**config.mk**
```make
export PLATFORM = ihp-sg13g2
export DESIGN_NAME = fb_port_ctrl
export DESIGN_NICKNAME = d
export VERILOG_FILES = /design/src/rtl/fb_port_ctrl.sv
export SDC_FILE = /design/constraint.sdc
export NUM_CORES = 1
export LEC_CHECK = 0
export BUFFER_PORTS_ARGS = -buffer_cell sg13g2_buf_2
export CORE_MARGIN = 22
export CORE_UTILIZATION = 43
export DETAILED_ROUTE_END_ITERATION = 8
export GPL_ROUTABILITY_DRIVEN = 0
export PLACE_DENSITY_LB_ADDON = 0.12
export SKIP_CTS_REPAIR_TIMING = 1
export SKIP_LAST_GASP = 1
export SYNTH_ARGS = -nofsm -noshare
export SYNTH_HDL_FRONTEND = slang
export SYNTH_SLANG_ARGS = --single-unit
export TNS_END_PERCENT = 100
```
**constraint.sdc**
```tcl
create_clock -name clk -period 2.8 [get_ports clk]
set_clock_uncertainty 0.1 [all_clocks]
set_input_delay 0.84 -clock clk [delete_from_list [all_inputs] [get_ports clk]]
set_output_delay 0.84 -clock clk [all_outputs]
set_load 0.01 [all_outputs]
```
**src/rtl/fb_port_ctrl.sv**
```systemverilog
// Frame buffer port responder: turns the capture controller's active-low write/read
// requests into Avalon-MM bursts and reports full / rd_done / read data back.
module fb_port_ctrl #(
    parameter int DATA_W      = 32,
    parameter int ADDR_W      = 25,
    parameter int BASE_ADDR   = 0,
    parameter int FRAME_WORDS = 307200,
    parameter int BURST_LEN   = 8
) (
    input  logic              clk,
    input  logic              reset,
    input  logic              wr_en,
    input  logic [DATA_W-1:0] wr_data,
    input  logic              rd_en,
    input  logic              swap,
    output logic              avl_ready,
    output logic              full,
    output logic              rd_done,
    output logic              rd_data_valid,
    output logic [DATA_W-1:0] rd_data,
    output logic [ADDR_W-1:0] mem_addr,
    output logic              mem_write_req,
    output logic              mem_read_req,
    output logic              mem_burstbegin,
    output logic [6:0]        mem_size,
    output logic [DATA_W-1:0] mem_wdata,
    input  logic              mem_ready,
    input  logic              mem_rdata_valid,
    input  logic [DATA_W-1:0] mem_rdata
);

    localparam int CW = $clog2(FRAME_WORDS + 1);
    localparam int BW = 7;
    localparam logic [CW-1:0] FW    = CW'(FRAME_WORDS);
    localparam logic [CW-1:0] BL    = CW'(BURST_LEN);
    localparam logic [BW-1:0] BL_M1 = BW'(BURST_LEN - 1);

    typedef enum logic [1:0] {S_IDLE, S_WR, S_RD_CMD, S_RD_WAIT} state_t;

    state_t          state;
    logic [CW-1:0]   wr_ptr;
    logic [CW-1:0]   rd_ptr;
    logic [CW-1:0]   rd_ret;
    logic [BW-1:0]   beat;
    logic [BW-1:0]   rd_cnt;
    logic            swap_pend;
    logic            wr_phase;
    logic            swap_now;
    logic            wr_acc;
    logic            rd_beat;

    // A pending swap owns the idle cycle, so no beat is accepted against stale pointers.
    assign wr_phase       = (state == S_IDLE) || (state == S_WR);
    assign swap_now       = (state == S_IDLE) && (swap || swap_pend);
    assign mem_write_req  = reset && !wr_en && !full && wr_phase && !swap_now;
    assign avl_ready      = mem_ready && !full && wr_phase && !swap_now;
    assign wr_acc         = mem_write_req && mem_ready;
    assign mem_wdata      = wr_data;
    assign mem_read_req   = (state == S_RD_CMD);
    assign mem_burstbegin = mem_read_req || (mem_write_req && (beat == '0));
    assign mem_size       = 7'(BURST_LEN);
    assign rd_beat        = mem_rdata_valid && (state == S_RD_WAIT);

    always_comb begin
        mem_addr = ADDR_W'(BASE_ADDR) + ADDR_W'(wr_ptr - CW'(beat));
        if (state == S_RD_CMD)
            mem_addr = ADDR_W'(BASE_ADDR) + ADDR_W'(rd_ptr);
    end

    always_ff @(posedge clk) begin
        if (!reset) begin
            state         <= S_IDLE;
            wr_ptr        <= '0;
            rd_ptr        <= '0;
            rd_ret        <= '0;
            beat          <= '0;
            rd_cnt        <= '0;
            swap_pend     <= 1'b0;
            full          <= 1'b0;
            rd_done       <= 1'b0;
            rd_data_valid <= 1'b0;
            rd_data       <= '0;
        end else begin
            rd_data_valid <= rd_beat;
            if (rd_beat)
                rd_data <= mem_rdata;
            if (swap && (state != S_IDLE))
                swap_pend <= 1'b1;

            // Write beats share one step for both S_IDLE and S_WR.
            if (wr_acc) begin
                wr_ptr <= (wr_ptr == FW) ? FW : wr_ptr + CW'(1);
                if (wr_ptr == FW - CW'(1))
                    full <= 1'b1;
                if (beat == BL_M1) begin
                    beat  <= '0;
                    state <= S_IDLE;
                end else begin
                    beat  <= beat + BW'(1);
                    state <= S_WR;
                end
            end

            case (state)
                S_IDLE: begin
                    if (swap_now) begin
                        wr_ptr    <= '0;
                        rd_ptr    <= '0;
                        rd_ret    <= '0;
                        beat      <= '0;
                        full      <= 1'b0;
                        rd_done   <= 1'b0;
                        swap_pend <= 1'b0;
                    end else if (!wr_acc && !rd_en && !rd_done) begin
                        state <= S_RD_CMD;
                    end
                end
                S_WR: ;
                S_RD_CMD: begin
                    if (mem_ready) begin
                        rd_ptr <= (rd_ptr >= FW - BL) ? FW : rd_ptr + BL;
                        rd_cnt <= '0;
                        state  <= S_RD_WAIT;
                    end
                end
                S_RD_WAIT: begin
                    if (mem_rdata_valid) begin
                        rd_ret <= (rd_ret == FW) ? FW : rd_ret + CW'(1);
                        if (rd_ret == FW - CW'(1))
                            rd_done <= 1'b1;
                        if (rd_cnt == BL_M1) begin
                            rd_cnt <= '0;
                            state  <= S_IDLE;
                        end else begin
                            rd_cnt <= rd_cnt + BW'(1);
                        end
                    end
                end
                default: state <= S_IDLE;
            endcase
        end
    end

endmodule

```
Word level (Yosys, flattened, before mapping)
Index checks and enable logic that the tools add are counted.
- register bits: 109
- input bits: 71
- output and inout port bits: 103
- add/subtract/negate cells: 6
- $lt $le $gt $ge: 1
- eq/ne operators: 13
- muxes and demuxes: 39
- reductions and logical operators: 33
- operators with widths (cell ; number):
    19-bit 2-to-1 mux ; 9
    19-bit equality test, second input constant ; 4
    19-bit one-hot mux with 2 select lines ; 2
    7-bit 2-to-1 mux ; 7
    19-bit by 1-bit adder with 19-bit output, second input constant ; 2
    25-bit 2-to-1 mux ; 1
    19-bit by 7-bit subtractor with 20-bit output ; 1
    19-bit by 4-bit adder with 19-bit output, second input constant ; 1
    19-bit >= comparator, second input constant ; 1
    7-bit by 1-bit adder with 7-bit output, second input constant ; 2
    7-bit by 3-bit equality test with 1-bit output, second input constant ; 2
    1-bit logical AND ; 14
    7-bit one-hot mux with 2 select lines ; 1
    2-bit 2-to-1 mux ; 6
    1-bit 2-to-1 mux ; 11
    3-bit AND reduction ; 3
    2-bit nonzero test ; 4
    7-bit zero test ; 1
    1-bit zero test ; 6
    2-bit one-hot mux with 3 select lines ; 1
    2-bit equality test, second input constant ; 2
    2-bit by 1-bit != test with 1-bit output, second input constant ; 2
    2-bit != test, second input constant ; 2
    4-bit AND reduction ; 1
    other kinds (4) ; 6

Logic depth before layout (Yosys ltp)
Gate-level depths: netlist of run 1.
- word-level depth: 12
- depth in mapped cells: 10

Worst setup path before layout of run 1
No wires, ideal clock.
- kind: flip-flop to output port
- start: register wr_ptr[0]
- end: output mem_addr[20]
- data arrival time: 1.498 ns
- data required time: 1.860 ns
- path slack: 0.362 ns
- stages on the path, launching flop included: 10
- buffers on the path: 3
- cell sequence: dfrbpq_1 -> buf_2 -> nand2b_1 -> a21o_1 -> a21oi_2 -> nand4_1 -> and3_2 -> buf_4 -> nor4_1 -> buf_1
- longest elaborated chain between the ends: 2
- ends and longest elaborated chain (item ; line ; RTL):
    from (decl) ; 41 ; logic [CW-1:0] wr_ptr;
    from (signal assigned) ; 92 ; wr_ptr <= (wr_ptr == FW) ? FW : wr_ptr + CW'(1);
    19-bit by 7-bit subtractor with 20-bit output ; 65 ; mem_addr = ADDR_W'(BASE_ADDR) + ADDR_W'(wr_ptr - CW'(beat));
    25-bit 2-to-1 mux ; 66 ; if (state == S_RD_CMD)
    to (decl) ; 21 ; output logic [ADDR_W-1:0] mem_addr,
No other way between the ends.

Worst setup path after layout of run 1
- start: register wr_ptr[0]
- end: output mem_addr[11]
The elaborated chain is that of the path after synthesis.

==> summary.md, run 1 <==
| Metric | Value |
|---|---|
| Run status | finished, violations left |
| Violations in the final reports | fanout limit |
| Gr usage total | 7.10% |
| Worst Hold Class | register to register |
| TritonCTS clock tree | built |
| Cells after Synth | 781 |
| Max transition margin | 76.4% |
| Synth top area share | 45.3% |
| Initial antenna violation count | 0 |
| Post-synthesis cell type count | 39 |
| Post-detailed-route count of antenna-violating nets | 0 |
| Area growth, synth to finish | 17.2% |
| Metal2 Use GR | 18.3% |
| Rows | 43 |
| Avg Synthesized Cell Area | 14.7 µm² |
| Critical register-to-register path endpoint | rd_ptr[9]$_SDFFE_PN0P_ |
| Number of well taps | 0 |
| Routed length per placed instance | 23.8 µm |
| Total via count after detailed routing | 5,395 |
| Via count of the first global-routing pass | 5,550 |
| Fill cell instance count of the final layout | 1,577 |
| Slew Viols, Final | 0 |
| Final Hold Viols | 0 |
| Maximum number of buffers from clock root to sink | 2 |
| Routed vias/inst | 5.65 |
| Reg clk slew, reported paths | 30 ps |
| Least-Margin Pin Slew | 593 ps |
| Sink count of the clock tree | 106 |
| Worst Setup Start Kind | register |
| Cell area after technology mapping | 11,500 µm² |
| Highest net fanout along the worst path | 8 |
| Hold Path Depth | 2 |
| Maximum number of pins on one net before global-route repair | 17 |
| Max Freq | 374 MHz |
| GRT overflow | 0 |
| Root Buffer | sg13g2_buf_8 |
| Detailed placement HPWL | 18.3 mm |
| Tightest hold margin | 189 ps |
| End point of the worst hold path | rd_ret[0]$_SDFFE_PN0P_ |
| Sequential element share of the synthesized area | 45.3% |
| DRC violations left | 0 |
| Die span in x | 207 µm |
| Number of failing setup endpoints in the final timing report | 0 |
| Post-route minimum period | 2670 ps |
| Std-Cell Core Area | 26,500 µm² |
| Full die area | 43,000 µm² |
| Number of clock buffers inserted by TritonCTS | 17 |
| Post-placement worst setup slack | 267 ps |
| I/O pins | 174 |
| Final net count | 1,022 |
| Number of warnings printed during yosys synthesis | 1 |
| Maximum vdd drop | 4880 µV |
| Depth of the worst register-to-register path | 7 |
| Post-detailed-routing wire length | 22.7 mm |
| Port Buffer Count | 102 |
| Synth area leader | sg13g2_dfrbpq_1 |
| Clock latency on the worst-skew pair | 300 ps |
| Unrepaired setup endpoints after global routing | no |
| Count of state elements after synthesis | 106 |
| Part of the cycle the worst path needs | 95.4% |
| Internal reg-to-reg setup slack | 770 ps |
| Cell types with the largest area share after synthesis | sg13g2_dfrbpq_1 45%, sg13g2_nand2_1 7.0%, sg13g2_nor2_1 5.8% |
| Initial drt markers | 189 |
| Die height | 207 µm |
| Required time of the worst setup path | 1860 ps |
| Type of destination of the critical path | primary output |
| Metal3 usage in global routing | 10.7% |
| Number of max-cap violations | 0 |
| Fraction of final layout cells sized beyond drive strength 1 | 15.9% |
| Worst Path Arrival | 1730 ps |
| Metal4 demand-to-capacity share in global routing | 0.303% |
| R2r startpoint | rd_ptr[8]$_SDFFE_PN0P_ |
| Number of search-and-repair iterations in the first detailed-routing pass | 4 |
| First-pass GRT wire length | 35.0 mm |
| Max-fanout violation count | 1 |
| Ratio of total power to cell area | 263 nW/µm² |
| Busiest grt layer | Metal2 |
| Fin worst setup slack | 129 ps |
| Number of antenna repair diodes | 0 |
| Setup CP Type | register to primary output |
| Leakage component of the power | 873 nW |
| Launch instance of the worst min-delay path | rd_ret[0]$_SDFFE_PN0P_ |
| H-tree Lvls | 4 |
| Starting density of the core | 43.2% |
==> layout by cell type (no fill, tap or decap), types with 4 or more instances in the layout <==
cell             count
sg13g2_or4_1         4
sg13g2_and4_1        5
sg13g2_a21oi_2       4
sg13g2_nand4_1      26
sg13g2_nor4_2        5
sg13g2_nor4_1        9
sg13g2_nand2_1     111
sg13g2_xor2_1       33
sg13g2_tiehi       107
sg13g2_o21ai_1      25
sg13g2_nor2_1       91
sg13g2_and3_1        6
sg13g2_a22oi_1       8
sg13g2_dfrbpq_1    105
sg13g2_a21o_1        6
sg13g2_nand3_1      39
sg13g2_buf_2       107
sg13g2_nand2b_1     15
sg13g2_xnor2_1      28
sg13g2_nor3_1       13
sg13g2_or3_1         4
sg13g2_buf_16       16
sg13g2_and2_1        9
sg13g2_nor2_2        8
sg13g2_tielo         6
sg13g2_buf_1        38
sg13g2_inv_1        31
sg13g2_nor2b_1      14
sg13g2_or2_1         7
sg13g2_a21oi_1      57
==> cell families (layout without fill, tap and decap cells) <==
family / count (synthesis) / after routing / share of synthesized area [%]
other: 2 / 113 / 0.127
flip-flops: 106 / 106 / 45.3
multiplexers: 2 / 2 / 0.316
AO/OA/AOI/OAI: 103 / 103 / 8.78
XOR/XNOR: 61 / 61 / 7.72
buffers and inverters: 130 / 193 / 8.94
AND/OR/NAND/NOR: 377 / 377 / 28.9
==> worst max-delay path, cell delays in order, from the launching register on <==
cell             delay (ps)
sg13g2_dfrbpq_1         220
sg13g2_nand2b_2         150
sg13g2_a21o_2           180
sg13g2_a21oi_2          100
sg13g2_nand4_1          150
sg13g2_and3_2           160
sg13g2_buf_2            120
sg13g2_or4_1            200
sg13g2_nand3_1           50
sg13g2_buf_2             90
==> final cells by class <==
class                      count  area, µm²  area share [%]
timing repair buffer         145       1250            9.27
sequential                   106       5190            38.7
inverter                      25        136            1.01
multi-input combinational    543       5260            39.1
tie                          113        820            6.10
clock inverter                 6       32.7           0.243
clock buffer                  17        749            5.58
==> state kept, by name, indices dropped and copies added (netlist names) <==
register / count
rd_done: 1
beat: 7
rd_ret: 19
wr_ptr: 19
rd_cnt: 7
swap_pend: 1
rd_data: 32
rd_data_valid: 1
state: 2
rd_ptr: 16
full: 1
==> cell usage after synthesis, drive strengths merged <==
library cell	count
nand2	111
mux2	2
and2	11
nor2	99
nor4	14
inv	25
dfrbpq	106
nor3	15
tielo	1
a22oi	8
xor2	33
o21ai	25
a221oi	2
nand3	39
or3	4
and4	6
nand4	26
xnor2	28
nand2b	16
nand3b	2
tiehi	1
and3	7
nor2b	16
buf	105
or4	4
a21o	7
or2	7
a21oi	61
==> power by group <==
group          internal (mW)  total [mW]  switching (mW)
clock                  0.862        1.30           0.436
combinational         0.0579       0.178           0.120
sequential              2.06        2.07         0.00455
total                   2.98        3.54           0.560
==> stage by stage <==
step | std cells | setup TNS (ps) | util (%) | total power, mW | instance area (µm²)
2_1_floorplan | 892 | 0 | - | 2.22 | 12300
3_3_place_gp | 927 | 0 | 47.5 | 2.26 | 12600
3_5_place_dp | 927 | 0 | 47.5 | 2.26 | 12600
4_1_cts | 950 | -504 | 50.4 | 3.57 | 13400
5_1_grt | 955 | 0 | 50.7 | 3.65 | 13400
6_report | 955 | 0 | 50.7 | 3.54 | 13400
==> per-layer routing <==
metal,vias to the layer above,routed length (µm),share of wire [%]
Metal4,0,776,3.4
Metal1,2855,-,-
Metal2,2408,12500,55
Metal5,-,0,0
Metal3,132,9470,42
==> worst max path at each step <==
stage | start | to | slack [ps] | cells after the start
4_1_cts | beat[0]$_SDFF_PN0_ | mem_addr[21] | -90 | 7
3_3_place_gp | swap | mem_burstbegin | 260 | 7
5_1_grt | wr_ptr[0]$_SDFF_PN0_ | mem_addr[11] | 5 | 9
6_report | wr_ptr[0]$_SDFF_PN0_ | mem_addr[11] | 130 | 9
2_1_floorplan | wr_ptr[0]$_SDFF_PN0_ | mem_addr[20] | 360 | 9
3_5_place_dp | beat[0]$_SDFF_PN0_ | mem_addr[21] | 270 | 7
(Power assumes the default switching activity.)
==> inputs of run 2 (changes only) <==
--- a/config.mk
+++ b/config.mk
@@ -11,6 +11,7 @@
 export DETAILED_ROUTE_END_ITERATION = 8
 export GPL_ROUTABILITY_DRIVEN = 0
 export PLACE_DENSITY_LB_ADDON = 0.12
+export RECOVER_POWER = 25
 export SKIP_CTS_REPAIR_TIMING = 1
 export SKIP_LAST_GASP = 1
 export SYNTH_ARGS = -nofsm -noshare
==> run 2 against run 1 <==
The flow still finishes with violations (fanout limit). Largest cell class unchanged. Clock power is essentially flat. Core utilization down 0.25 points. Design area is 0.49% lower. Sequential power is essentially flat. Critical path type unchanged.
==> summary.md, run 2 (synthesized netlist as in run 1, its figures left out) <==
| Metric | Value |
|---|---|
| Routed length per placed instance | 23.9 µm (+0.24%) |
| Area growth, synth to finish | 16.6% |
| Die span in x | 207 µm (unchanged) |
| Max Freq | 374 MHz (about the same) |
| Ratio of total power to cell area | 265 nW/µm² (+0.44%) |
| Rows | 43 (unchanged) |
| Internal reg-to-reg setup slack | 770 ps (about the same) |
| Reg clk slew, reported paths | 30 ps (about the same) |
| Worst Hold Class | register to register |
| Worst Path Arrival | 1730 ps (about the same) |
| Worst Setup Start Kind | register |
| Maximum number of buffers from clock root to sink | 2 (unchanged) |
| Post-detailed-routing wire length | 22.8 mm (+0.24%) |
| Power after layout | 3.54 mW (about the same) |
| TritonCTS clock tree | built |
| Number of clock buffers inserted by TritonCTS | 17 (unchanged) |
| Starting density of the core | 43.2% (unchanged) |
| H-tree Lvls | 4 (unchanged) |
| I/O pins | 174 (unchanged) |
| Depth of the worst register-to-register path | 7 (unchanged) |
| Final net count | 1,022 (unchanged) |
| Max transition margin | 76.6% (+0.22 points) |
| Routed vias/inst | 5.67 (+0.37%) |
| R2r startpoint | rd_ptr[8]$_SDFFE_PN0P_ |
| Biggest registers after layout | rd_data (32), rd_ret (19), wr_ptr (19) |
| Number of failing setup endpoints in the final timing report | 0 (unchanged) |
| Hold Path Depth | 2 (unchanged) |
| Number of flip-flops in the largest register | 32 (unchanged) |
| Initial drt markers | 202 (+6.9%) |
| Setup CP Type | register to primary output |
| DRC violations left | 0 (unchanged) |
| Total via count after detailed routing | 5,415 (+0.37%) |
| Number of search-and-repair iterations in the first detailed-routing pass | 4 (unchanged) |
| Std-Cell Core Area | 26,500 µm² (unchanged) |
| Least-Margin Pin Slew | 587 ps (-5.53 ps) |
| Final Hold Viols | 0 (unchanged) |
| Register name with the most flops | rd_data |
| Sink count of the clock tree | 106 (unchanged) |
| Leakage component of the power | 872 nW (about the same) |
| Most used cells in the layout excluding fill and tap cells | 111 x sg13g2_nand2_1, 107 x sg13g2_tiehi, 105 x sg13g2_dfrbpq_1 |
| Highest net fanout along the worst path | 8 (unchanged) |
| Launch instance of the worst min-delay path | rd_ret[0]$_SDFFE_PN0P_ |
| Max-fanout violation count | 1 (unchanged) |
| Violations in the final reports | fanout limit |
| Type of destination of the critical path | primary output |
| Via count of the first global-routing pass | 5,550 (unchanged) |
| Slew Viols, Final | 0 (unchanged) |
| Root Buffer | sg13g2_buf_8 |
| Gr usage total | 7.10% (unchanged) |
| Number of antenna repair diodes | 0 (unchanged) |
| Critical register-to-register path endpoint | rd_ptr[9]$_SDFFE_PN0P_ |
| Tightest hold margin | 189 ps (-0.0210 ps) |
| First-pass GRT wire length | 35.0 mm (unchanged) |
| Unrepaired setup endpoints after global routing | no |
| End point of the worst hold path | rd_ret[0]$_SDFFE_PN0P_ |
| Number of well taps | 0 (unchanged) |
| Full die area | 43,000 µm² (unchanged) |
| Detailed placement HPWL | 18.3 mm (unchanged) |
| Number of max-cap violations | 0 (unchanged) |
| Maximum vdd drop | 4870 µV (-0.18%) |
| Required time of the worst setup path | 1860 ps (about the same) |
| Leading cell type in the layout, fill and taps excluded | sg13g2_nand2_1 |
| Initial antenna violation count | 0 (unchanged) |
| GRT overflow | 0 (unchanged) |
| Clock latency on the worst-skew pair | 300 ps (about the same) |
| Post-route minimum period | 2670 ps (-0.353 ps) |
| Fraction of final layout cells sized beyond drive strength 1 | 12.1% (-3.8 points) |
| Port Buffer Count | 102 (unchanged) |
| Part of the cycle the worst path needs | 95.4% (about the same) |
| Post-detailed-route count of antenna-violating nets | 0 (unchanged) |
| Fin Setup TNS | 0 ps (unchanged) |
| Die height | 207 µm (unchanged) |
| Maximum number of pins on one net before global-route repair | 17 (unchanged) |
| Run status | finished, violations left |
| Start point of the critical path | wr_ptr[0]$_SDFF_PN0_ |
run 2: power by group:
group | total, mW | switching [mW] | internal, mW
combinational | 0.178 | 0.121 | 0.0570
clock | 1.30 | 0.435 | 0.861
sequential | 2.07 | 0.00454 | 2.06
run 2: how the worst max path moves through the flow:
stage | end | slack, ps
after floorplan | mem_addr[20] | 360
after CTS | mem_addr[21] | -90
final | mem_addr[11] | 130
after detailed placement | mem_addr[21] | 270
after global routing | mem_addr[11] | 5
after global placement | mem_burstbegin | 260
run 2: metrics by stage:
| stage | setup slack (ps) | cell area [µm²] | util (%) | cells |
|---|---|---|---|---|
| floorplan | 362 | 12300 | - | 892 |
| global placement | 260 | 12600 | 47.5 | 927 |
| detailed placement | 267 | 12600 | 47.5 | 927 |
| CTS | -86.0 | 13400 | 50.4 | 950 |
| global route | 4.59 | 13400 | 50.4 | 955 |
| finish | 130 | 13400 | 50.4 | 955 |
run 2: final cells by class:
cell class	count	area [µm²]
Fill cell	1593	13200
Multi-Input combinational cell	543	5260
Sequential cell	106	5190
Timing Repair Buffer	145	1180
Tie cell	113	820
Clock buffer	17	749
Inverter	25	136
Clock inverter	6	32.7
run 2: worst max-delay path, stage by stage (launching register included):
cell and delay [ps]:
sg13g2_dfrbpq_1 220, sg13g2_nand2b_2 150, sg13g2_a21o_2 180, sg13g2_a21oi_2 100, sg13g2_nand4_1 150, sg13g2_and3_2 160
sg13g2_buf_2 120, sg13g2_or4_1 200, sg13g2_nand3_1 50, sg13g2_buf_2 90
run 2: metal layers:
metal	track usage (%)	routed length, µm	up-vias	share of wire, %
Metal3	10.7	9570	135	42
Metal4	0.303	642	0	2.8
Metal1	-	-	2853	-
Metal2	18.3	12600	2427	55
Metal5	0	0	-	0
==> inputs of run 3 (changes only) <==
--- a/config.mk
+++ b/config.mk
@@ -10,7 +10,7 @@
 export CORE_UTILIZATION = 43
 export DETAILED_ROUTE_END_ITERATION = 8
 export GPL_ROUTABILITY_DRIVEN = 0
-export PLACE_DENSITY_LB_ADDON = 0.12
+export PLACE_DENSITY = 0.71
 export RECOVER_POWER = 25
 export SKIP_CTS_REPAIR_TIMING = 1
 export SKIP_LAST_GASP = 1
==> run 3 against run 2 <==
The flow still finishes with violations (fanout limit). Global-route usage about the same. Sequential share of layout area about the same. Combinational power about the same. Die area unchanged. Clock power about the same. Maximum frequency increased by 0.70%.
==> summary.md, run 3 (synthesized netlist as in run 1, its figures left out) <==
| Metric | Value |
|---|---|
| GRT overflow | 0 (unchanged) |
| Biggest registers after layout | rd_data (32), rd_ret (19), wr_ptr (19) |
| Number of clock buffers inserted by TritonCTS | 17 (unchanged) |
| Internal Power | 2.98 mW (about the same) |
| Clock latency on the worst-skew pair | 300 ps (about the same) |
| Area growth, synth to finish | 16.7% (about the same) |
| I/O pins | 174 (unchanged) |
| Maximum vdd drop | 4400 µV (-9.8%) |
| Maximum number of pins on one net before global-route repair | 17 (unchanged) |
| Final net count | 1,026 (+0.39%) |
| Most used cells in the layout excluding fill and tap cells | 111 x sg13g2_nand2_1, 107 x sg13g2_tiehi, 105 x sg13g2_dfrbpq_1 |
| Switching power total | 0.565 mW (+0.94%) |
| Leakage component of the power | 864 nW (-0.91%) |
| Leading cell type in the layout, fill and taps excluded | sg13g2_nand2_1 |
| Biggest cell delay along the critical path | 240 ps (+20 ps) |
| H-tree Lvls | 4 (unchanged) |
| Reg clk slew, reported paths | 30 ps (about the same) |
| Highest net fanout along the worst path | 7 (-1) |
| Final Core Density | 50.5% (about the same) |
| Combinational Power Share | 5.0% (about the same) |
| Number of well taps | 0 (unchanged) |
| Sink count of the clock tree | 106 (unchanged) |
| Fraction of final layout cells sized beyond drive strength 1 | 11.5% (-0.68 points) |
| Number of flip-flops in the largest register | 32 (unchanged) |
| Number of failing setup endpoints in the final timing report | 0 (unchanged) |
| Worst Setup Start Kind | register |
| Max transition margin | 81.0% (+4.5 points) |
| Total via count after detailed routing | 5,228 (-3.5%) |
| Clock group share of total power | 36.7% (about the same) |
| Worst Path Arrival | 1710 ps (-20 ps) |
| Number of max-cap violations | 0 (unchanged) |
| Type of destination of the critical path | primary output |
| Number of antenna repair diodes | 0 (unchanged) |
| Routed vias/inst | 5.45 (-3.9%) |
| Ordered cell list for the critical path | nand2b_1, a21o_2, a21oi_2, nand4_1, and3_2, buf_1, or4_1, nand3_1, buf_2 |
| Starting density of the core | 43.2% (unchanged) |
| Tightest hold margin | 181 ps (-7.91 ps) |
| Ratio of total power to cell area | 265 nW/µm² (+0.11%) |
| First-pass GRT wire length | 34.8 mm (-0.45%) |
| Initial drt markers | 309 (+53%) |
| Worst Hold Class | register to register |
| Fraction of power spent switching nets | 15.9% (+0.12 points) |
| Number of search-and-repair iterations in the first detailed-routing pass | 4 (unchanged) |
| Post-detailed-routing wire length | 22.4 mm (-1.8%) |
| Initial antenna violation count | 0 (unchanged) |
| Part of the cycle the worst path needs | 94.7% (-0.66 points) |
| Part of the power in registers | 58.2% (about the same) |
| Rows | 43 (unchanged) |
| Detailed placement HPWL | 17.9 mm (-2.0%) |
| Master of the slowest instance on the critical path | sg13g2_dfrbpq_1 |
| Violations in the final reports | fanout limit |
| Max Freq | 377 MHz (+0.70%) |
| Final std cells w/o fill | 959 (+0.42%) |
| Routed length per placed instance | 23.3 µm (-2.2%) |
| Slew Viols, Final | 0 (unchanged) |
| Least-Margin Pin Slew | 476 ps (-112 ps) |
| Post-route minimum period | 2650 ps (-18.5 ps) |
| Die height | 207 µm (unchanged) |
| Unrepaired setup endpoints after global routing | no |
| TritonCTS clock tree | built |
| Full die area | 43,000 µm² (unchanged) |
| Run status | finished, violations left |
| Root Buffer | sg13g2_buf_8 |
| Final Hold Viols | 0 (unchanged) |
| Via count of the first global-routing pass | 5,325 (-4.1%) |
| Maximum number of buffers from clock root to sink | 2 (unchanged) |
| Required time of the worst setup path | 1860 ps (about the same) |
| DRC violations left | 0 (unchanged) |
| Max-fanout violation count | 1 (unchanged) |
| Std-Cell Core Area | 26,500 µm² (unchanged) |
| Die span in x | 207 µm (unchanged) |
| Gr usage total | 7.08% (-0.018 points) |
| Port Buffer Count | 102 (unchanged) |
| Fill cell instance count of the final layout | 1,616 (+1.4%) |
| Fin Setup TNS | 0 ps (unchanged) |
| Register name with the most flops | rd_data |
| Setup CP Type | register to primary output |
| Placed cells | 933 (+0.65%) |
| Post-detailed-route count of antenna-violating nets | 0 (unchanged) |
[run 3: cell types whose count changed in the layout (fill, tap and decap cells not counted), sizes merged]
cell	change
buf	+4
[run 3: routing by layer]
metal	routed length, µm	vias to the layer above	track usage [%]	part of all wire (%)
Metal2	13100	2308	19.1	59
Metal5	0	-	0	0
Metal3	9000	58	10.3	40
Metal1	-	2862	-	-
Metal4	257	0	0.0314	1.1
[run 3: final timing paths]
path	slack, ps	to	cells past startpoint	startpoint
hold reg to reg	180	rd_ret[0]$_SDFFE_PN0P_	2	rd_ret[0]$_SDFFE_PN0P_
hold / removal	180	rd_ret[0]$_SDFFE_PN0P_	2	rd_ret[0]$_SDFFE_PN0P_
setup reg to reg	740	rd_ptr[6]$_SDFFE_PN0P_	8	rd_ptr[8]$_SDFFE_PN0P_
setup / recovery	150	mem_addr[18]	9	wr_ptr[1]$_SDFF_PN0_
[run 3: power by group through the flow]
stage	Clock, mW	Combinational, mW	Sequential, mW
floorplan	0	0.132	2.08
global placement	0	0.176	2.08
detailed placement	0	0.178	2.08
CTS	1.32	0.178	2.06
global route	1.38	0.202	2.06
finish	1.30	0.179	2.07
[run 3: layout make-up]
| cell class | count | area, µm² | share of cell area (%) |
|---|---|---|---|
| Clock buffer | 17 | 749 | 5.60 |
| Inverter | 25 | 136 | 1.02 |
| Multi-Input combinational cell | 543 | 5250 | 39.2 |
| Tie cell | 113 | 820 | 6.13 |
| Clock inverter | 6 | 32.7 | 0.244 |
| Timing Repair Buffer | 149 | 1200 | 8.98 |
| Sequential cell | 106 | 5190 | 38.8 |
[run 3: critical path, delay by kind of cell, from the launching register on]
kind | cells | cell delay, ps
compound gates | 2 | 280
buf+inv | 2 | 220
flops | 1 | 240
simple gates | 5 | 680
[run 3: stage by stage]
step,instance area [µm²],setup slack [ps],power (mW)
floorplan,12300,362,2.22
global placement,12600,267,2.26
detailed placement,12600,259,2.26
CTS,13400,-40.3,3.57
global route,13400,17.8,3.64
finish,13400,148,3.55
